Note: the PDK is modified. The flow below ran on IHP SG13G2 with a modified .lib file, in which the cells' delays, pin capacitances and power were randomly rescaled. The results are therefore not those of the original IHP SG13G2. The other PDK files (.lef, .gds, wire RC) are unchanged.

### config.mk
export PLATFORM = ihp-sg13g2
export DESIGN_NAME = spike_volley_encoder
export DESIGN_NICKNAME = d
export VERILOG_FILES = /design/src/rtl/spike_volley_encoder.sv
export SDC_FILE = /design/constraint.sdc
export NUM_CORES = 1
export LEC_CHECK = 0
export BUFFER_PORTS_ARGS = -buffer_cell sg13g2_buf_4
export CORE_ASPECT_RATIO = 0.5
export CORE_UTILIZATION = 60
export DETAILED_ROUTE_END_ITERATION = 7
export LIB_FILES = /design/modified/sg13g2_stdcell_typ_1p20V_25C.lib
export PLACE_DENSITY_LB_ADDON = 0.3
export SLEW_MARGIN = 20
export SYNTH_ARGS = -nofsm -noshare
export SYNTH_HDL_FRONTEND = slang
export SYNTH_SLANG_ARGS = --single-unit
export TNS_END_PERCENT = 50
### constraint.sdc
create_clock -name clk -period 1.8 [get_ports clk]
set_input_delay 0.18 -clock clk [delete_from_list [all_inputs] [get_ports clk]]
set_output_delay 0.18 -clock clk [all_outputs]
set_load 0.01 [all_outputs]
### src/rtl/spike_volley_encoder.sv
// rtl/spike_volley_encoder.sv - pixel-to-spike-time encoder with double-buffered volleys; optional volley counter under SPIKE_VOLLEY_ENCODER_COUNT_EN
module spike_volley_encoder #(
  parameter int NUM_INPUTS = 16,
  parameter int PIX_W      = 8,
  parameter int LOG_TP     = 3,
  parameter int TIME_W     = 6,
  parameter int MIN_PIX    = 16
) (
  input  logic                             clk,
  input  logic                             rst,
  input  logic                             pix_valid,
  output logic                             pix_ready,
  input  logic [PIX_W-1:0]                 pix_data,
  input  logic                             pix_train,
  output logic [TIME_W-1:0]                time_val,
  output logic [NUM_INPUTS*(LOG_TP+1)-1:0] spike_times,
  output logic                             training,
  output logic                             volley_start,
  output logic                             volley_done,
  output logic [15:0]                      volley_count
);

  localparam int ENC_W          = LOG_TP + 1;
  localparam int TESTING_PERIOD = 1 << LOG_TP;
  localparam int TIME_PERIOD    = TESTING_PERIOD + NUM_INPUTS;
  localparam int CNT_W          = (NUM_INPUTS > 1) ? $clog2(NUM_INPUTS) : 1;

  localparam logic [ENC_W-1:0]  NO_SPIKE   = '1;
  localparam logic [TIME_W-1:0] T_END      = TIME_W'(TIME_PERIOD - 1);
  localparam logic [TIME_W-1:0] T_TEST_END = TIME_W'(TESTING_PERIOD - 1);
  localparam logic [CNT_W-1:0]  CNT_LAST   = CNT_W'(NUM_INPUTS - 1);
  localparam logic [PIX_W-1:0]  PIX_MIN    = PIX_W'(MIN_PIX);

  typedef enum logic {IDLE, RUN} state_t;

  state_t            state, state_nxt;
  logic [ENC_W-1:0]  fill_buf [NUM_INPUTS];
  logic [ENC_W-1:0]  act_buf  [NUM_INPUTS];
  logic [CNT_W-1:0]  fill_cnt;
  logic              fill_full;
  logic              fill_train;
  logic              accept;
  logic              at_last;
  logic              swap;
  logic              finish;
  logic [TIME_W-1:0] last_time;
  logic [ENC_W-1:0]  pix_enc;

  // Fill side stalls only while a complete volley waits for its swap
  assign pix_ready    = !fill_full;
  assign accept       = pix_valid && pix_ready;
  assign last_time    = training ? T_END : T_TEST_END;
  assign at_last      = (time_val == last_time);
  assign volley_start = (state == RUN) && (time_val == '0);
  assign volley_done  = (state == RUN) && at_last;

  // Brighter pixel -> earlier spike: invert the top LOG_TP bits; dim pixels never spike
  always_comb begin
    pix_enc = NO_SPIKE;
    if (pix_data >= PIX_MIN) pix_enc = {1'b0, ~pix_data[PIX_W-1 -: LOG_TP]};
  end

  // State register
  always_ff @(posedge clk) begin
    if (rst) state <= IDLE;
    else     state <= state_nxt;
  end

  // Next state plus swap/finish decisions
  always_comb begin
    state_nxt = state;
    swap      = 1'b0;
    finish    = 1'b0;
    case (state)
      IDLE: begin
        if (fill_full) begin
          swap      = 1'b1;
          state_nxt = RUN;
        end
      end
      RUN: begin
        if (at_last) begin
          if (fill_full) begin
            swap = 1'b1;
          end else begin
            finish    = 1'b1;
            state_nxt = IDLE;
          end
        end
      end
      default: state_nxt = IDLE;
    endcase
  end

  // Fill buffer load, active buffer swap and time sweep
  always_ff @(posedge clk) begin
    if (rst) begin
      fill_cnt   <= '0;
      fill_full  <= 1'b0;
      fill_train <= 1'b0;
      training   <= 1'b0;
      time_val   <= T_END;
      for (int i = 0; i < NUM_INPUTS; i++) begin
        fill_buf[i] <= NO_SPIKE;
        act_buf[i]  <= NO_SPIKE;
      end
    end else begin
      if (accept) begin
        fill_buf[fill_cnt] <= pix_enc;
        if (fill_cnt == CNT_LAST) begin
          fill_full  <= 1'b1;
          fill_cnt   <= '0;
          fill_train <= pix_train;
        end else begin
          fill_cnt <= fill_cnt + 1'b1;
        end
      end
      // swap needs fill_full, accept needs !fill_full, so they never collide on fill_full
      if (swap) begin
        for (int i = 0; i < NUM_INPUTS; i++) act_buf[i] <= fill_buf[i];
        training  <= fill_train;
        fill_full <= 1'b0;
        time_val  <= '0;
      end else if (finish) begin
        for (int i = 0; i < NUM_INPUTS; i++) act_buf[i] <= NO_SPIKE;
        training <= 1'b0;
        time_val <= T_END;
      end else if (state == RUN) begin
        time_val <= time_val + 1'b1;
      end
    end
  end

  // Pack the active buffer onto the layer bus, entry i at the low end for i = 0
  always_comb begin
    spike_times = '0;
    for (int i = 0; i < NUM_INPUTS; i++) spike_times[i*ENC_W +: ENC_W] = act_buf[i];
  end

`ifdef SPIKE_VOLLEY_ENCODER_COUNT_EN
  logic [15:0] vcnt;

  // Completed-volley counter, wraps naturally at 16 bits
  always_ff @(posedge clk) begin
    if (rst)              vcnt <= '0;
    else if (volley_done) vcnt <= vcnt + 16'd1;
  end

  assign volley_count = vcnt;
`else
  assign volley_count = 16'd0;
`endif

endmodule

### ihp-sg13g2_excerpts/config.mk
# From ihp-sg13g2/config.mk (excerpt)
# A value set with ?= is a default, which the design's own settings replace.
export DONT_USE_CELLS += \
sg13g2_lgcp_1 \
sg13g2_sighold \
sg13g2_slgcp_1 \
sg13g2_dfrbp_2
export MIN_ROUTING_LAYER    ?= Metal2
export MAX_ROUTING_LAYER    ?= Metal5
### ihp-sg13g2_excerpts/tech.lef
# From ihp-sg13g2/lef/sg13g2_tech.lef (excerpt)
LAYER Metal2
  TYPE ROUTING ;
  DIRECTION VERTICAL ;
  PITCH 0.48 ;
  WIDTH 0.20 ;
END Metal2
LAYER Metal3
  TYPE ROUTING ;
  DIRECTION HORIZONTAL ;
  PITCH 0.42 ;
  WIDTH 0.20 ;
END Metal3
LAYER Metal4
  TYPE ROUTING ;
  DIRECTION VERTICAL ;
  PITCH 0.48 ;
  WIDTH 0.20 ;
END Metal4
LAYER Metal5
  TYPE ROUTING ;
  DIRECTION HORIZONTAL ;
  PITCH 0.42 ;
  WIDTH 0.20 ;
END Metal5
# From ihp-sg13g2/lef/sg13g2_stdcell.lef (excerpt)
SITE CoreSite
  CLASS CORE ;
  SIZE 0.48 BY 3.78 ;
END CoreSite
### ihp-sg13g2_excerpts/setRC.tcl
# From ihp-sg13g2/setRC.tcl (excerpt)
# kohm/um and pF/um, for estimates until the routed wires are extracted.
set_layer_rc -layer Metal2 -resistance 2.53519E-03 -capacitance 1.69121E-04
set_layer_rc -layer Metal3 -resistance 1.54329E-03 -capacitance 1.82832E-04
set_layer_rc -layer Metal4 -resistance 6.31424E-04 -capacitance 1.66454E-04
set_layer_rc -layer Metal5 -resistance 6.84051E-04 -capacitance 8.57431E-05
set_wire_rc -signal -resistance 2.07259E-03 -capacitance 1.73072E-04
set_wire_rc -clock -resistance 2.48603E-03 -capacitance 1.44812E-04
### ihp-sg13g2_excerpts/modified/cells.lib
/* modified .lib: these are not the original PDK's values */
/* An excerpt, not the whole library; the values are the modified ones that the flow read. Cells:
   for some kinds of gate, the type with the most total area after synthesis of the first run. Some
   cells of the worst setup path after layout of the first run are included. Some of that path's
   arcs have their delay table, with only the index points near the path's slews and loads. Of an
   arc's conditions, only those that set its delay on the path are kept. Further tables are
   examples, with their first few index points only. Other cells, attributes and tables are omitted.
   */
/* /design/modified/sg13g2_stdcell_typ_1p20V_25C.lib (modified) */
library (sg13g2_stdcell_typ_1p20V_25C) {
  delay_model : table_lookup;
  capacitive_load_unit (1,pf);
  leakage_power_unit : "1pW";
  time_unit : "1ns";
  voltage_unit : "1V";
  input_threshold_pct_fall : 50;
  input_threshold_pct_rise : 50;
  nom_voltage : 1.2;
  output_threshold_pct_fall : 50;
  output_threshold_pct_rise : 50;
  slew_lower_threshold_pct_fall : 20;
  slew_lower_threshold_pct_rise : 20;
  slew_upper_threshold_pct_fall : 80;
  slew_upper_threshold_pct_rise : 80;
  power_lut_template (POWER_7x7ds1) {
    variable_1 : input_transition_time;
    variable_2 : total_output_net_capacitance;
  }
  lu_table_template (TIMING_DELAY_7x7ds1) {
    variable_1 : input_net_transition;
    variable_2 : total_output_net_capacitance;
  }
  power_lut_template (passive_POWER_7x1ds1) {
    variable_1 : input_transition_time;
  }
  cell (sg13g2_a21oi_1) {
    area : 9.072;
    cell_leakage_power : 70.9757;
    pin (Y) {
      direction : "output";
      function : "!((A1*A2)+B1)";
      max_capacitance : 0.3;
      timing () {
        related_pin : "A1";
        timing_sense : negative_unate;
        timing_type : combinational;
        cell_rise (TIMING_DELAY_7x7ds1) {
          index_1 ("0.0186, 0.0966, 0.174");
          index_2 ("0.001, 0.0234, 0.039");
          values ( \
            "0.0262697, 0.100074, 0.150492", \
            "0.0406828, 0.118251, 0.168907", \
            "0.0485725, 0.133533, 0.184834" \
          );
        }
      }
      internal_power () {
        related_pin : "B1";
        rise_power (POWER_7x7ds1) {
          index_1 ("0.0186, 0.0966, 0.174");
          index_2 ("0.001, 0.0234");
          values ( \
            "0.0029985, 0.00359676", \
            "0.00291902, 0.00326401", \
            "0.00312493, 0.00316166" \
          );
        }
      }
    }
    pin (A1) {
      direction : "input";
      capacitance : 0.00400851;
    }
    pin (A2) {
      direction : "input";
      capacitance : 0.00405582;
    }
    pin (B1) {
      direction : "input";
      capacitance : 0.00382813;
    }
  }
  cell (sg13g2_and2_1) {
    area : 9.072;
    cell_leakage_power : 149.995;
    pin (X) {
      direction : "output";
      function : "(A*B)";
      max_capacitance : 0.3;
      timing () {
        related_pin : "A";
        timing_sense : positive_unate;
        timing_type : combinational;
        cell_rise (TIMING_DELAY_7x7ds1) {
          index_1 ("0.0186, 0.0966");
          index_2 ("0.001, 0.0234, 0.039");
          values ( \
            "0.0490601, 0.0999607, 0.132301", \
            "0.0728805, 0.124501, 0.156785" \
          );
        }
      }
    }
    pin (A) {
      direction : "input";
      capacitance : 0.0030765;
    }
    pin (B) {
      direction : "input";
      capacitance : 0.00306871;
    }
  }
  cell (sg13g2_buf_1) {
    area : 7.2576;
    cell_leakage_power : 59.5712;
    pin (X) {
      direction : "output";
      function : "A";
      max_capacitance : 0.3;
      timing () {
        related_pin : "A";
        timing_sense : positive_unate;
        timing_type : combinational;
        cell_rise (TIMING_DELAY_7x7ds1) {
          index_1 ("0.0186, 0.0966, 0.174");
          index_2 ("0.0234, 0.039");
          values ( \
            "0.107243, 0.147769", \
            "0.138782, 0.179374", \
            "0.158824, 0.199339" \
          );
        }
      }
    }
    pin (A) {
      direction : "input";
      capacitance : 0.00255763;
    }
  }
  cell (sg13g2_dfrbpq_1) {
    area : 48.9888;
    cell_leakage_power : 357.361;
    pin (Q) {
      direction : "output";
      function : "IQ";
      max_capacitance : 0.3;
      timing () {
        related_pin : "CLK";
        timing_sense : non_unate;
        timing_type : rising_edge;
        cell_rise (TIMING_DELAY_7x7ds1) {
          index_1 ("0.0186, 0.0966");
          index_2 ("0.0234, 0.039");
          values ( \
            "0.15952, 0.190708", \
            "0.186985, 0.218256" \
          );
        }
      }
    }
    pin (CLK) {
      direction : "input";
      capacitance : 0.00398834;
      internal_power () {
        rise_power (passive_POWER_7x1ds1) {
          index_1 ("0.0186, 0.0966");
          values ( \
            "0.0177853, 0.0171634" \
          );
        }
      }
    }
    pin (D) {
      direction : "input";
      capacitance : 0.00204425;
    }
    pin (RESET_B) {
      direction : "input";
      capacitance : 0.00732479;
    }
    ff (IQ,IQN) {
      clear : "RESET_B'";
      clocked_on : "CLK";
      next_state : "D";
    }
  }
  cell (sg13g2_inv_1) {
    area : 5.4432;
    cell_leakage_power : 34.6518;
    pin (Y) {
      direction : "output";
      function : "!(A)";
      max_capacitance : 0.3;
      timing () {
        related_pin : "A";
        timing_sense : negative_unate;
        timing_type : combinational;
        cell_rise (TIMING_DELAY_7x7ds1) {
          index_1 ("0.0186, 0.0966, 0.174");
          index_2 ("0.001, 0.0234, 0.039");
          values ( \
            "0.0180969, 0.0747093, 0.112761", \
            "0.0350534, 0.112094, 0.151661", \
            "0.0435242, 0.141706, 0.185889" \
          );
        }
      }
    }
    pin (A) {
      direction : "input";
      capacitance : 0.00358431;
    }
  }
  cell (sg13g2_nand3_1) {
    area : 9.072;
    cell_leakage_power : 56.6701;
    pin (Y) {
      direction : "output";
      function : "!(A*B*C)";
      max_capacitance : 0.3;
      timing () {
        related_pin : "C";
        timing_sense : negative_unate;
        timing_type : combinational;
        cell_fall (TIMING_DELAY_7x7ds1) {
          index_1 ("0.0966, 0.174");
          index_2 ("0.001, 0.0234");
          values ( \
            "0.0497357, 0.134258", \
            "0.0599334, 0.15011" \
          );
        }
      }
      internal_power () {
        related_pin : "C";
        rise_power (POWER_7x7ds1) {
          index_1 ("0.0186, 0.0966, 0.174");
          index_2 ("0.001, 0.0234");
          values ( \
            "0.00251464, 0.00252738", \
            "0.00228763, 0.0024133", \
            "0.00235167, 0.002353" \
          );
        }
      }
    }
    pin (A) {
      direction : "input";
      capacitance : 0.00282217;
    }
    pin (B) {
      direction : "input";
      capacitance : 0.0029493;
    }
    pin (C) {
      direction : "input";
      capacitance : 0.00291959;
    }
  }
  cell (sg13g2_nor4_2) {
    area : 21.7728;
    cell_leakage_power : 185.568;
    pin (Y) {
      direction : "output";
      function : "!(A+B+C+D)";
      max_capacitance : 0.6;
      timing () {
        related_pin : "A";
        timing_sense : negative_unate;
        timing_type : combinational;
        cell_rise (TIMING_DELAY_7x7ds1) {
          index_1 ("0.0186, 0.0966, 0.174");
          index_2 ("0.001, 0.0468");
          values ( \
            "0.055602, 0.193057", \
            "0.06833, 0.20606", \
            "0.076657, 0.215827" \
          );
        }
      }
    }
    pin (A) {
      direction : "input";
      capacitance : 0.00644995;
    }
    pin (B) {
      direction : "input";
      capacitance : 0.00640322;
    }
    pin (C) {
      direction : "input";
      capacitance : 0.00635271;
    }
    pin (D) {
      direction : "input";
      capacitance : 0.00619805;
    }
  }
  cell (sg13g2_o21ai_1) {
    area : 9.072;
    cell_leakage_power : 68.3856;
    pin (Y) {
      direction : "output";
      function : "!((A1+A2)*B1)";
      max_capacitance : 0.3;
      timing () {
        related_pin : "A1";
        timing_sense : negative_unate;
        timing_type : combinational;
        cell_rise (TIMING_DELAY_7x7ds1) {
          index_1 ("0.0186, 0.0966, 0.174");
          index_2 ("0.001, 0.0234");
          values ( \
            "0.0474575, 0.158775", \
            "0.0676973, 0.181783", \
            "0.0808576, 0.201473" \
          );
        }
      }
    }
    pin (A1) {
      direction : "input";
      capacitance : 0.00320297;
    }
    pin (A2) {
      direction : "input";
      capacitance : 0.00317357;
    }
    pin (B1) {
      direction : "input";
      capacitance : 0.00304915;
    }
  }
  cell (sg13g2_or2_1) {
    area : 9.072;
    cell_leakage_power : 122.938;
    pin (X) {
      direction : "output";
      function : "(A+B)";
      max_capacitance : 0.3;
    }
    pin (A) {
      direction : "input";
      capacitance : 0.00306125;
    }
    pin (B) {
      direction : "input";
      capacitance : 0.00284843;
    }
  }
  cell (sg13g2_or3_1) {
    area : 12.7008;
    pin (X) {
      direction : "output";
      function : "(A+B+C)";
      max_capacitance : 0.3;
      timing () {
        related_pin : "B";
        timing_sense : positive_unate;
        timing_type : combinational;
        cell_rise (TIMING_DELAY_7x7ds1) {
          index_1 ("0.174, 0.3294");
          index_2 ("0.0234, 0.039, 0.0648, 0.108");
          values ( \
            "0.103425, 0.126479, 0.164387, 0.227821", \
            "0.124448, 0.14762, 0.185406, 0.248886" \
          );
        }
      }
    }
    pin (A) {
      direction : "input";
      capacitance : 0.00321685;
    }
    pin (B) {
      direction : "input";
      capacitance : 0.00313426;
    }
    pin (C) {
      direction : "input";
      capacitance : 0.00297982;
    }
  }
  cell (sg13g2_tiehi) {
    area : 7.2576;
    cell_leakage_power : 65.6147;
    pin (L_HI) {
      direction : "output";
      function : "1";
    }
  }
  cell (sg13g2_xnor2_1) {
    area : 14.5152;
    cell_leakage_power : 126.599;
    pin (Y) {
      direction : "output";
      function : "!(A^B)";
      max_capacitance : 0.3;
    }
    pin (A) {
      direction : "input";
      capacitance : 0.0059591;
    }
    pin (B) {
      direction : "input";
      capacitance : 0.00539361;
    }
  }
  cell (sg13g2_xor2_1) {
    area : 14.5152;
    pin (X) {
      direction : "output";
      function : "(A^B)";
      max_capacitance : 0.3;
      timing () {
        related_pin : "B";
        timing_sense : positive_unate;
        timing_type : combinational;
        when : "!A";
        cell_rise (TIMING_DELAY_7x7ds1) {
          index_1 ("0.0186, 0.0966, 0.174");
          index_2 ("0.0234, 0.039, 0.0648");
          values ( \
            "0.124042, 0.178252, 0.268614", \
            "0.14447, 0.19914, 0.28973", \
            "0.157504, 0.212168, 0.302751" \
          );
        }
      }
    }
    pin (A) {
      direction : "input";
      capacitance : 0.00608999;
    }
    pin (B) {
      direction : "input";
      capacitance : 0.00544375;
    }
  }
}
(results with the modified .lib)
## Word level (Yosys, flattened, before mapping)

Memories as Yosys holds them, arrays and structs flattened.
Cells that the tools add are included.

| word-level totals | value |
|---|---|
| register bits after elaboration | 14 |
| RAM bits | 128 |
| output and inout port bits | 90 |
| memories kept | 2 |

Memory list:

| memory | depth | bits a word | rd ports | clocked after memory_dff | wr ports | RTL line | text |
|---|---|---|---|---|---|---|---|
| act_buf | 16 | 4 | 16 | 0 | 16 | 38 | `logic [ENC_W-1:0] act_buf [NUM_INPUTS];` |
| fill_buf | 16 | 4 | 16 | 0 | 16 | 37 | `logic [ENC_W-1:0] fill_buf [NUM_INPUTS];` |

| operators by class | value |
|---|---|
| add/sub/neg operators | 2 |
| $lt $le $gt $ge | 1 |
| equality and inequality tests | 2 |
| multiplexer cells | 63 |
| bitwise gates (word level) | 34 |
| reduce and logical (&&, ||, !) cells | 11 |

Operators with widths:

| cell | number |
|---|---|
| $mux W4 | 36 |
| $or A1 B1 Y1 | 32 |
| $mux W1 | 21 |
| $mux W5 | 4 |
| $ge A8 B5 Y1 const B | 1 |
| $add A6 B1 Y6 const B | 1 |
| $eq A6 B5 Y1 | 1 |
| $logic_not A6 Y1 | 1 |
| $add A4 B1 Y4 const B | 1 |
| $eq A4 B4 Y1 const B | 1 |
| $pmux W1 S2 | 2 |
| $reduce_or A4 Y1 | 1 |
| $logic_and A1 B1 Y1 | 3 |
| $not A3 Y3 | 1 |
| $reduce_bool A3 Y1 | 1 |
| $reduce_or A3 Y1 | 1 |
| $reduce_and A2 Y1 | 1 |
| $reduce_bool A2 Y1 | 1 |
| $reduce_or A2 Y1 | 1 |
| $logic_not A1 Y1 | 1 |
| $not A1 Y1 | 1 |

## Depth between registers and ports, before layout

Gate-level depths: netlist of the first run.

| depth | value |
|---|---|
| depth after elaboration | 9 |
| gate-level depth with buffers | 8 |
| gate-level depth less buffers | 4 |

## Least setup slack after synthesis of the first run

OpenSTA, ideal clock, no wires.

| timing | value |
|---|---|
| path type | register to register |
| from | reg time_val[1] |
| to | mem act_buf[0][11] in the netlist's numbering |
| data arrival time | 680 ps |
| path slack | 1,034 ps |
| cell stages (with the launch flop) | 9 |
| buffers on the path | 4 |
| period minus slack after synthesis | 766 ps |
| cell sequence | dfrbpq_1 > buf_4 > nand4_1 > or3_1 > buf_8 > nand2_2 > buf_8 > buf_16 > a22oi_1 |

RTL lines:

| item | RTL line | text |
|---|---|---|
| start, declared | 15 | `output logic [TIME_W-1:0] time_val,` |
| start signal, assigned | 129 | `time_val <= time_val + 1'b1;` |
| end, declared | 38 |  |

## The excerpt's cells in the synthesized netlist of the first run

Instances and area:

| library cell | number | area (um2) |
|---|---|---|
| dfrbpq_1 | 142 | 6,956.4 |
| nand3_1 | 67 | 607.8 |
| a21oi_1 | 62 | 562.5 |
| o21ai_1 | 40 | 362.9 |
| nor4_2 | 15 | 326.6 |
| buf_1 | 37 | 268.5 |
| inv_1 | 38 | 206.8 |
| or2_1 | 9 | 81.6 |
| xnor2_1 | 5 | 72.6 |
| and2_1 | 5 | 45.4 |
| xor2_1 | 3 | 43.5 |
| or3_1 | 2 | 25.4 |
| tiehi | 1 | 7.3 |
| other types (22) | 209 | 2,183.3 |
| total | 635 | 11,750.7 |

## Worst setup path after layout of the first run, arc by arc

With extracted wires. A load is pins plus wire; the timer also models wire resistance, so a delay can differ from the table's value at that load.

| start of the path | value |
|---|---|
| path type | register to register |
| clock arrival at the launching flip-flop | 0.3564 ns |

Arcs:

| library cell | timing arc | transitions | wire delay to the input (ns) | input transition (ns) | fanout | load capacitance (pF) | arc delay (ns) | arrival at the output (ns) |
|---|---|---|---|---|---|---|---|---|
| dfrbpq_1 | CLK->Q | rise->rise | 0.0000 | 0.0277 | 6 | 0.0316 | 0.1788 | 0.5351 |
| xor2_1 | B->X | rise->rise | 0.0007 | 0.0962 | 6 | 0.0339 | 0.1808 | 0.7166 |
| or3_1 | B->X | rise->rise | 0.0003 | 0.1825 | 7 | 0.0411 | 0.1306 | 0.8474 |
| buf_1 | A->X | rise->rise | 0.0001 | 0.0913 | 6 | 0.0307 | 0.1551 | 1.0027 |
| buf_1 | A->X | rise->rise | 0.0008 | 0.1218 | 6 | 0.0248 | 0.1488 | 1.1523 |
| buf_1 | A->X | rise->rise | 0.0002 | 0.1001 | 8 | 0.0370 | 0.1744 | 1.3269 |
| nand3_1 | C->Y | rise->fall | 0.0008 | 0.1452 | 1 | 0.0068 | 0.0791 | 1.4068 |
| nand3_1 | B->Y | fall->rise | 0.0001 | 0.0554 | 1 | 0.0055 | 0.0341 | 1.4410 |

| end of the path | value |
|---|---|
| data arrival time | 1.4410 ns |
| required time | 2.0700 ns |
| path slack | 0.6289 ns |

(results with the modified .lib)
==> impl_results.html, run 1 <==
<table>
<tr><th>Metric</th><th>Value</th></tr>
<tr><th colspan="2">Critical path</th></tr>
<tr><td>Critical path buffers and inverters</td><td>3</td></tr>
<tr><td>Largest stage delay on the critical path</td><td>between 0.15 and 0.2 ns</td></tr>
<tr><td>Worst path required time</td><td>2.07 ns</td></tr>
<tr><td>Kind of critical path</td><td>reg2reg</td></tr>
<tr><td>Critical path's top delay family</td><td>buffers and inverters</td></tr>
<tr><td>Cell occurring most often along the worst timing path</td><td>buf_1</td></tr>
<tr><td>Data arrival time of the worst path</td><td>about 1.4 ns</td></tr>
<tr><td>Critical Path, Cell by Cell</td><td>xor2_1 &gt; or3_1 &gt; buf_1 &gt; buf_1 &gt; buf_1 &gt; nand3_1 &gt; nand3_1</td></tr>
<tr><td>Peak fanout along the critical path</td><td>8</td></tr>
<tr><td>Crit path capture type</td><td>register</td></tr>
<tr><td>Slowest library cell on the worst path</td><td>dfrbpq_1</td></tr>
<tr><td>Critical path launch point type</td><td>register</td></tr>
<tr><th colspan="2">Timing</th></tr>
<tr><td>Max-fanout violation count</td><td>1</td></tr>
<tr><td>Headroom to the max-slew limit</td><td>0.852</td></tr>
<tr><td>Final min period</td><td>1.17 ns</td></tr>
<tr><td>Maximum frequency from static timing analysis</td><td>854 MHz</td></tr>
<tr><td>Final clock period utilization by the worst path</td><td>0.651</td></tr>
<tr><td>Count of pins over their slew limit</td><td>0</td></tr>
<tr><td>Worst clock skew</td><td>roughly 0.011 ns</td></tr>
<tr><td>Final setup violating endpoints</td><td>0</td></tr>
<tr><td>Endpoints failing hold</td><td>0</td></tr>
<tr><td>Summed negative setup slack over all endpoints</td><td>0 ns</td></tr>
<tr><td>Slew at the pin closest to its max-slew limit</td><td>about 0.37 ns</td></tr>
<tr><td>RSZ-0062 raised after global routing</td><td>no</td></tr>
<tr><td>Crit path setup slack, layout</td><td>around 0.63 ns</td></tr>
<tr><td>Worst hold-check slack</td><td>approximately 0.016 ns</td></tr>
<tr><th colspan="2">Place</th></tr>
<tr><td>Dpl cells</td><td>858</td></tr>
<tr><td>Placement-stage cell area</td><td>0.0136 sq mm</td></tr>
<tr><td>GP Congestion</td><td>approximately 0.47</td></tr>
<tr><td>Detailed-placement wirelength estimate</td><td>16.3 mm</td></tr>
<tr><td>Quantity of I/O buffers inserted on ports</td><td>81</td></tr>
<tr><td>Setup slack after placement</td><td>roughly 0.68 ns</td></tr>
<tr><th colspan="2">Logic synthesis</th></tr>
<tr><td>Cells after synthesis</td><td>635</td></tr>
<tr><td>Share of synthesized area occupied by flip-flops and latches</td><td>0.592</td></tr>
<tr><td>Number of flip-flops and latches in the synthesized netlist</td><td>about 140</td></tr>
<tr><td>Summed instance area of the synthesized netlist</td><td>~0.012 sq mm</td></tr>
<tr><td>Total number of yosys warnings</td><td>1</td></tr>
<tr><td>Library cells used by synthesis</td><td>35</td></tr>
<tr><td>Average instance area after synthesis</td><td>around 19 sq um</td></tr>
<tr><th colspan="2">Route</th></tr>
<tr><td>Detailed Route WL</td><td>between 20 and 25 mm</td></tr>
<tr><td>Number of DRC markers after the initial detailed-route iteration</td><td>~350</td></tr>
<tr><td>DRC violations left</td><td>0</td></tr>
<tr><td>Number of search-and-repair iterations in the first detailed-routing pass</td><td>5</td></tr>
<tr><td>Post-route ant nets</td><td>0</td></tr>
<tr><td>Avg Vias per Cell</td><td>roughly 5.8</td></tr>
<tr><td>Vias post-DR</td><td>between 5000 and 6000</td></tr>
<tr><td>Per-cell routed wire length</td><td>between 20 and 30 microns</td></tr>
<tr><th colspan="2">Min path</th></tr>
<tr><td>Path category of the worst min-delay check</td><td>in2reg</td></tr>
<tr><th colspan="2">Pwr</th></tr>
<tr><td>Pwr Total</td><td>11.2 mW</td></tr>
<tr><td>Internal Dissipation</td><td>about 9.7 mW</td></tr>
<tr><td>Proportion of power drawn by combinational gates</td><td>0.019</td></tr>
<tr><td>Clock share of power</td><td>0.424</td></tr>
<tr><td>Switching Fraction</td><td>0.139</td></tr>
<tr><td>Highest ir drop seen on vdd</td><td>~0.010 V</td></tr>
<tr><td>Pwr/cell area</td><td>approximately 730 mW/mm^2</td></tr>
<tr><td>Net switching component of the power</td><td>about 1.6 mW</td></tr>
<tr><td>Static Leak</td><td>278 nW</td></tr>
<tr><td>Sequential fraction of design power</td><td>0.558</td></tr>
<tr><th colspan="2">Global routing</th></tr>
<tr><td>Grt total ovfl</td><td>0</td></tr>
<tr><td>Global-route wire length before repair</td><td>37.4 mm</td></tr>
<tr><td>Tot GR Track Use</td><td>0.103</td></tr>
<tr><td>Number of antenna violations at the first check in global routing</td><td>0</td></tr>
<tr><td>Largest net degree at the start of global routing</td><td>17</td></tr>
<tr><td>Via count of the first global-routing pass</td><td>about 5300</td></tr>
<tr><th colspan="2">Die</th></tr>
<tr><td>Area of the core</td><td>about 0.019 sq mm</td></tr>
<tr><td>Ports</td><td>roughly 100</td></tr>
<tr><td>Number of tap cells added at floorplan</td><td>0</td></tr>
<tr><td>DIE HEIGHT</td><td>between 100 and 150 microns</td></tr>
<tr><td>Initial Utilization</td><td>0.630</td></tr>
<tr><td>Width of the die</td><td>approximately 230 microns</td></tr>
<tr><td>Die Outline Area</td><td>approximately 0.031 sq mm</td></tr>
<tr><td>Number of rows in the core area</td><td>25</td></tr>
<tr><th colspan="2">Clock tree</th></tr>
<tr><td>Post-CTS Setup Bufs</td><td>0</td></tr>
<tr><td>Post-CTS Hold Buffers</td><td>5</td></tr>
<tr><td>Clock latency on the worst-skew pair</td><td>0.36 ns</td></tr>
<tr><td>H-Tree Depth</td><td>5</td></tr>
<tr><td>Number of buffers created by CTS</td><td>49</td></tr>
<tr><td>Buffer levels on the longest clock path</td><td>3</td></tr>
<tr><td>Gates resized, CTS repair</td><td>0</td></tr>
<tr><td>CTS root buf</td><td>buf_8</td></tr>
<tr><td>Register clock-pin slew on the reported worst setup and hold paths</td><td>approximately 0.030 ns</td></tr>
<tr><td>Clock sink count</td><td>approximately 140</td></tr>
<tr><td>Clock tree from TritonCTS</td><td>built</td></tr>
<tr><th colspan="2">Final layout</th></tr>
<tr><td>Share of cells above drive strength 1</td><td>0.179</td></tr>
<tr><td>Post-Route Utilization</td><td>0.828</td></tr>
<tr><td>Top library cells by usage in the layout, fill and taps aside</td><td>dfrbpq_1 (142), tiehi (142), buf_4 (95)</td></tr>
<tr><td>Post-layout nets</td><td>a little over 900</td></tr>
<tr><td>Final instance area</td><td>around 0.015 sq mm</td></tr>
<tr><td>Number of diodes added for antenna fixing</td><td>0</td></tr>
<tr><td>Growth of design area from synthesis to finish</td><td>31.3%</td></tr>
<tr><td>Non-filler instance count after layout</td><td>between 900 and 1000</td></tr>
<tr><td>FILL cells</td><td>~650</td></tr>
<tr><th colspan="2">Outcome</th></tr>
<tr><td>Failing checks</td><td>max-fanout violations</td></tr>
<tr><td>Result of the run</td><td>finished with violations</td></tr>
<tr><th colspan="2">Job</th></tr>
<tr><td>Max-capacitance violation count</td><td>0</td></tr>
</table>
[cell families after synthesis]
group	after synthesis	share of synthesized area
and+or+nand+nor	231	0.191
xor gates and xnor gates	8	0.00988
DFF	142	0.592
AOI/OAI and AO/OA	142	0.117
other	2	0.00124
buffers and inverters	110	0.0889
[worst min-delay path: cells and delay by family]
| kind | cells | cell delay, ns |
|---|---|---|
| xor+xnor | 1 | 0.05 |
| buf+inv | 1 | 0.06 |
| simple gates | 2 | 0.06 |
[power by group through the flow]
| stage | registers (mW) | logic [mW] | clock network [mW] |
|---|---|---|---|
| finish | 6.26 | 0.210 | 4.75 |
| global route | 6.26 | 0.229 | 4.91 |
| CTS | 6.26 | 0.197 | 4.75 |
| detailed placement | 6.30 | 0.188 | 0 |
| global placement | 6.30 | 0.183 | 0 |
| floorplan | 6.30 | 0.174 | 0 |
[Yosys cell counts]
library cell | instances | area share
tiehi | 1 | 0.00062
a21oi_1 | 62 | 0.048
nand2b_1 | 7 | 0.0054
inv_2 | 1 | 0.00062
dfrbpq_1 | 142 | 0.59
nor3_2 | 2 | 0.0028
buf_8 | 7 | 0.014
and2_1 | 5 | 0.0039
nand3b_1 | 2 | 0.0022
or2_1 | 9 | 0.0069
nand2_2 | 1 | 0.00093
xor2_1 | 3 | 0.0037
buf_1 | 37 | 0.023
buf_4 | 8 | 0.0099
nand2_1 | 13 | 0.0080
or4_1 | 1 | 0.0012
and4_1 | 1 | 0.0012
nor2_1 | 40 | 0.025
nor4_2 | 15 | 0.028
nor2_2 | 1 | 0.00093
nor4_1 | 2 | 0.0019
a22oi_1 | 32 | 0.030
nand4_1 | 3 | 0.0028
buf_16 | 3 | 0.012
tielo | 1 | 0.00062
a21o_1 | 7 | 0.0076
nand3_1 | 67 | 0.052
o21ai_1 | 40 | 0.031
buf_2 | 16 | 0.012
nor2b_1 | 29 | 0.022
inv_1 | 38 | 0.018
xnor2_1 | 5 | 0.0062
or3_1 | 2 | 0.0022
nor3_1 | 31 | 0.024
a21oi_2 | 1 | 0.0012
[final cells by class]
class	instances	area, sq um	area share
Timing Repair Buffer	143	1670	0.108
Multi-Input combinational cell	381	3740	0.242
Sequential cell	142	6960	0.451
Tie cell	158	1150	0.0743
Inverter	39	214	0.0139
Clock buffer	63	1710	0.111
[metal layers]
layer | GRT usage | wire [microns]
Metal2 | 0.281 | 13400
Metal5 | 0 | 56
Metal3 | 0.149 | 9590
Metal4 | 0.000867 | 1010
[registers in the layout (all words and copies together), names as in the netlist]
register,flops
time_val,6
fill_buf,64
act_buf,64
fill_train,1
training,1
fill_cnt,4
state,1
fill_full,1
[final timing paths]
kind / cells after the start / to / startpoint / slack (ns)
worst min-delay path: 4 / fill_cnt[0] / pix_valid / 0.02
worst max-delay path: 7 / act_buf[1][23] / time_val[4] / 0.63
worst max register to register: 7 / act_buf[1][23] / time_val[4] / 0.63
worst min register to register: 2 / fill_train / fill_train / 0.20
(Power assumes the default switching activity.)
==> run 2, diff against run 1 <==
ABC_AREA = 1   (was unset)
CORE_UTILIZATION = 51   (was 60)
clock period = 1 ns   (was 1.8 ns; I/O delays follow)
(results with the modified .lib)
==> run 2 against run 1 <==
The flow still finishes with violations (max-fanout violations). Global-route usage down 2.3 points. Clock power increased by 79%. Wire length shrank 15%. Design area down 2.4%. Critical endpoint is now act_buf[0][25]. Maximum frequency increased by 20%. First-iteration DRC count is 31% lower. Register-to-register slack got worse by 0.61 ns. Utilization decreased by 12 points. Sequential power grew 81%.
==> impl_results.html, run 2 <==
<table>
<tr><th>Metric</th><th>Value</th></tr>
<tr><th colspan="2">Pwr</th></tr>
<tr><td>Static Leak</td><td>472 nW (was 278 nW)</td></tr>
<tr><td>Sequential fraction of design power</td><td>0.560 (was 0.558)</td></tr>
<tr><td>Proportion of power drawn by combinational gates</td><td>0.017 (was 0.019)</td></tr>
<tr><td>Net switching component of the power</td><td>2.73 mW (was 1.56 mW)</td></tr>
<tr><td>Clock share of power</td><td>0.423 (was 0.424)</td></tr>
<tr><td>Pwr Total</td><td>20.1 mW (was 11.2 mW)</td></tr>
<tr><td>Switching Fraction</td><td>0.136 (was 0.139)</td></tr>
<tr><td>Highest ir drop seen on vdd</td><td>0.0413 V (was 0.0102 V)</td></tr>
<tr><td>Internal Dissipation</td><td>17.4 mW (was 9.66 mW)</td></tr>
<tr><td>Pwr/cell area</td><td>1330 mW/mm^2 (was 727 mW/mm^2)</td></tr>
<tr><th colspan="2">Logic synthesis</th></tr>
<tr><td>Yosys top cell area share</td><td>0.625 (was 0.592)</td></tr>
<tr><td>Number of flip-flops and latches in the synthesized netlist</td><td>142 (unchanged)</td></tr>
<tr><td>Post-synthesis compound-gate area fraction</td><td>0.0989 (was 0.117)</td></tr>
<tr><td>Most used standard cells in the synthesized netlist</td><td>dfrbpq_1 (142), inv_1 (120), nand2_1 (95), nor2_1 (65), a22oi_1 (64) (was dfrbpq_1 (142), nand3_1 (67), a21oi_1 (62), nor2_1 (40), o21ai_1 (40))</td></tr>
<tr><td>Fraction of synthesized area in multiplexers</td><td>0 (unchanged)</td></tr>
<tr><td>Total number of yosys warnings</td><td>1 (unchanged)</td></tr>
<tr><td>Most used DFF post-synth</td><td>dfrbpq_1 (unchanged)</td></tr>
<tr><td>Summed instance area of the synthesized netlist</td><td>0.0111 sq mm (was 0.0118 sq mm)</td></tr>
<tr><td>Fraction of synthesized cell area in xor and xnor cells</td><td>0.00261 (was 0.00988)</td></tr>
<tr><td>Average instance area after synthesis</td><td>17.2 sq um (was 18.5 sq um)</td></tr>
<tr><td>Leading cell types by total area after synthesis</td><td>dfrbpq_1 (62%), a22oi_1 (6.2%), nand2_1 (6.2%) (was dfrbpq_1 (59%), nand3_1 (5.2%), a21oi_1 (4.8%))</td></tr>
<tr><td>Library cells used by synthesis</td><td>26 (was 35)</td></tr>
<tr><td>Post-synthesis simple-gate area fraction</td><td>0.165 (was 0.191)</td></tr>
<tr><td>Cells after synthesis</td><td>648 (was 635)</td></tr>
<tr><td>Largest area contributor in the synthesized netlist</td><td>dfrbpq_1 (unchanged)</td></tr>
<tr><td>Largest family of logic cells by synthesized area</td><td>simple AND/OR/NAND/NOR gates (unchanged)</td></tr>
<tr><td>Cell with the most instances after synthesis</td><td>dfrbpq_1 (unchanged)</td></tr>
<tr><td>Share of synthesized area occupied by flip-flops and latches</td><td>0.625 (was 0.592)</td></tr>
<tr><th colspan="2">Critical path</th></tr>
<tr><td>Critical path launch point type</td><td>register (unchanged)</td></tr>
<tr><td>Kind of critical path</td><td>reg2reg (unchanged)</td></tr>
<tr><td>Cell occurring most often along the worst timing path</td><td>nor2b_2 (was buf_1)</td></tr>
<tr><td>Peak fanout along the critical path</td><td>8 (unchanged)</td></tr>
<tr><td>Critical Path, Cell by Cell</td><td>nand3_1 &gt; buf_1 &gt; nor3_2 &gt; nor2b_2 &gt; nor2b_2 &gt; nand2_2 &gt; buf_8 &gt; buf_2 &gt; nor2_1 &gt; a21oi_1 (was xor2_1 &gt; or3_1 &gt; buf_1 &gt; buf_1 &gt; buf_1 &gt; nand3_1 &gt; nand3_1)</td></tr>
<tr><td>Data arrival time of the worst path</td><td>1.25 ns (was 1.44 ns)</td></tr>
<tr><td>Largest stage delay on the critical path</td><td>0.17 ns (was 0.18 ns)</td></tr>
<tr><td>Worst path required time</td><td>1.27 ns (was 2.07 ns)</td></tr>
<tr><td>Slowest library cell on the worst path</td><td>dfrbpq_1 (unchanged)</td></tr>
<tr><td>Crit path capture type</td><td>register (unchanged)</td></tr>
<tr><th colspan="2">Clock tree</th></tr>
<tr><td>Clock tree from TritonCTS</td><td>built (unchanged)</td></tr>
<tr><td>Clock sink count</td><td>142 (unchanged)</td></tr>
<tr><td>Buffer levels on the longest clock path</td><td>3 (unchanged)</td></tr>
<tr><td>Register clock-pin slew on the reported worst setup and hold paths</td><td>0.03 ns (about the same)</td></tr>
<tr><td>Number of buffers created by CTS</td><td>49 (unchanged)</td></tr>
<tr><td>H-Tree Depth</td><td>5 (unchanged)</td></tr>
<tr><td>Clock latency on the worst-skew pair</td><td>0.36 ns (about the same)</td></tr>
<tr><td>CTS root buf</td><td>buf_8 (unchanged)</td></tr>
<tr><th colspan="2">Route</th></tr>
<tr><td>Number of search-and-repair iterations in the first detailed-routing pass</td><td>6 (was 5)</td></tr>
<tr><td>Avg Vias per Cell</td><td>5.06 (was 5.80)</td></tr>
<tr><td>Detailed Route WL</td><td>20.4 mm (was 24.0 mm)</td></tr>
<tr><td>Number of DRC markers after the initial detailed-route iteration</td><td>239 (was 348)</td></tr>
<tr><td>Per-cell routed wire length</td><td>21.6 microns (was 25.9 microns)</td></tr>
<tr><td>Vias post-DR</td><td>4768 (was 5371)</td></tr>
<tr><td>Post-route ant nets</td><td>0 (unchanged)</td></tr>
<tr><td>DRC violations left</td><td>0 (unchanged)</td></tr>
<tr><th colspan="2">Timing</th></tr>
<tr><td>Worst hold-check slack</td><td>0.0243 ns (was 0.0164 ns)</td></tr>
<tr><td>Final clock period utilization by the worst path</td><td>0.976 (was 0.651)</td></tr>
<tr><td>Headroom to the max-slew limit</td><td>0.898 (was 0.852)</td></tr>
<tr><td>Maximum frequency from static timing analysis</td><td>1020 MHz (was 854 MHz)</td></tr>
<tr><td>Count of pins over their slew limit</td><td>0 (unchanged)</td></tr>
<tr><td>Endpoints failing hold</td><td>0 (unchanged)</td></tr>
<tr><td>Max-fanout violation count</td><td>1 (unchanged)</td></tr>
<tr><td>Final min period</td><td>0.976 ns (was 1.17 ns)</td></tr>
<tr><td>Slew at the pin closest to its max-slew limit</td><td>0.256 ns (was 0.371 ns)</td></tr>
<tr><td>Final setup violating endpoints</td><td>0 (unchanged)</td></tr>
<tr><td>Worst clock skew</td><td>0.00989 ns (was 0.0107 ns)</td></tr>
<tr><th colspan="2">Die</th></tr>
<tr><td>Width of the die</td><td>244 microns (was 233 microns)</td></tr>
<tr><td>Number of tap cells added at floorplan</td><td>0 (unchanged)</td></tr>
<tr><td>Die Outline Area</td><td>0.0340 sq mm (was 0.0312 sq mm)</td></tr>
<tr><td>DIE HEIGHT</td><td>139 microns (was 134 microns)</td></tr>
<tr><td>Number of rows in the core area</td><td>27 (was 25)</td></tr>
<tr><td>Initial Utilization</td><td>0.524 (was 0.630)</td></tr>
<tr><td>Area of the core</td><td>0.0213 sq mm (was 0.0186 sq mm)</td></tr>
<tr><td>Ports</td><td>102 (unchanged)</td></tr>
<tr><th colspan="2">Final layout</th></tr>
<tr><td>Growth of design area from synthesis to finish</td><td>35.2% (was 31.3%)</td></tr>
<tr><td>Top library cells by usage in the layout, fill and taps aside</td><td>tiehi (142), dfrbpq_1 (140), inv_1 (120) (was dfrbpq_1 (142), tiehi (142), buf_4 (95))</td></tr>
<tr><td>Most common cell after layout, fill and taps aside</td><td>tiehi</td></tr>
<tr><td>Post-layout nets</td><td>943 (was 926)</td></tr>
<tr><td>Leading registers by flop count</td><td>act_buf x64, fill_buf x64, time_val x6 (unchanged)</td></tr>
<tr><td>Number of diodes added for antenna fixing</td><td>0 (unchanged)</td></tr>
<tr><td>Share of cells above drive strength 1</td><td>0.194 (was 0.179)</td></tr>
<tr><th colspan="2">Global routing</th></tr>
<tr><td>Grt total ovfl</td><td>0 (unchanged)</td></tr>
<tr><td>Global-route wire length before repair</td><td>31.9 mm (was 37.4 mm)</td></tr>
<tr><td>Via count of the first global-routing pass</td><td>4879 (was 5331)</td></tr>
<tr><td>Tot GR Track Use</td><td>0.0804 (was 0.103)</td></tr>
<tr><td>Largest net degree at the start of global routing</td><td>17 (unchanged)</td></tr>
<tr><td>Number of antenna violations at the first check in global routing</td><td>0 (unchanged)</td></tr>
<tr><th colspan="2">Outcome</th></tr>
<tr><td>Failing checks</td><td>max-fanout violations (unchanged)</td></tr>
<tr><td>Result of the run</td><td>finished with violations (unchanged)</td></tr>
<tr><th colspan="2">Job</th></tr>
<tr><td>Max-capacitance violation count</td><td>0 (unchanged)</td></tr>
<tr><th colspan="2">Min path</th></tr>
<tr><td>Path category of the worst min-delay check</td><td>in2reg (unchanged)</td></tr>
<tr><th colspan="2">Place</th></tr>
<tr><td>Quantity of I/O buffers inserted on ports</td><td>81 (unchanged)</td></tr>
<tr><td>GP Congestion</td><td>0.481 (was 0.474)</td></tr>
<tr><td>Detailed-placement wirelength estimate</td><td>15.0 mm (was 16.3 mm)</td></tr>
</table>
run 2: cell types whose count changed after synthesis, sizes merged, moves of 25 or more:
cell   delta
nand2    +83
o21ai    -35
nor2b    -25
a21oi    -26
a22oi    +32
nand3    -33
inv      +83
nor2     +37
run 2: worst max-delay path: cells and delay by family (launching register included):
family | cells | cell delay (ns)
compound gates | 1 | 0.02
simple gates | 6 | 0.41
buf+inv | 3 | 0.31
flops | 1 | 0.17
run 2: what timing repair did:
| action | 4_1_cts | 5_1_grt |
|---|---|---|
| endpoints found under the hold margin | 16 | 0 |
| cloned | 0 | 0 |
| gates resized for setup | 1 | 4 |
| setup buffers | 0 | 2 |
| endpoints found under the setup margin | 1 | 2 |
| pin swaps | 0 | 1 |
| hold buffers | 6 | 0 |
run 2: worst paths after layout:
kind                            cells past startpoint               to      startpoint  slack, ns
worst max-delay path                               10   act_buf[0][25]     time_val[2]       0.02
worst max register to register                     10   act_buf[0][25]     time_val[2]       0.02
worst min-delay path                                3  fill_buf[15][3]     pix_data[7]       0.02
worst min register to register                      2    act_buf[0][3]  fill_buf[0][3]       0.19
run 2: layout make-up:
class,count,area [sq um]
Fill cell,950,6210
Sequential cell,142,6960
Multi-Input combinational cell,335,2990
Timing Repair Buffer,123,1580
Inverter,122,668
Tie cell,158,1150
Clock buffer,63,1710
run 2: power by group through the flow:
stage	clock network [mW]	logic [mW]	registers [mW]
2_1_floorplan	0	0.260	11.3
3_3_place_gp	0	0.294	11.3
3_5_place_dp	0	0.300	11.3
4_1_cts	8.55	0.319	11.3
5_1_grt	8.87	0.369	11.2
6_report	8.50	0.335	11.3
run 2: cell families (layout without fill, tap and decap cells):
kind of cell / after synthesis / after routing
compound gates: 108 / 108
xor+xnor: 2 / 2
buf+inv: 169 / 308
other cells: 2 / 158
simple gates: 225 / 225
flops: 142 / 142
run 2: per-stage QoR:
step                utilization  area (sq um)  setup slack (ns)  std cells  setup TNS, ns
global placement          0.621         13200             0.162        872              0
CTS                       0.707         15000           0.00822        941              0
detailed placement        0.621         13200             0.116        872              0
global route              0.708         15100           -0.0331        943         -0.585
floorplan                     -         12300             0.246        804              0
finish                    0.708         15100            0.0236        943              0
run 2: layer usage:
metal   GRT usage  part of all wire  vias up  routed length, microns
Metal2      0.210              0.57     2105                   11600
Metal5          0           0.00039        -                       8
Metal1          -                 -     2585                       -
Metal3      0.121              0.41       76                    8270
Metal4          0             0.024        2                     493
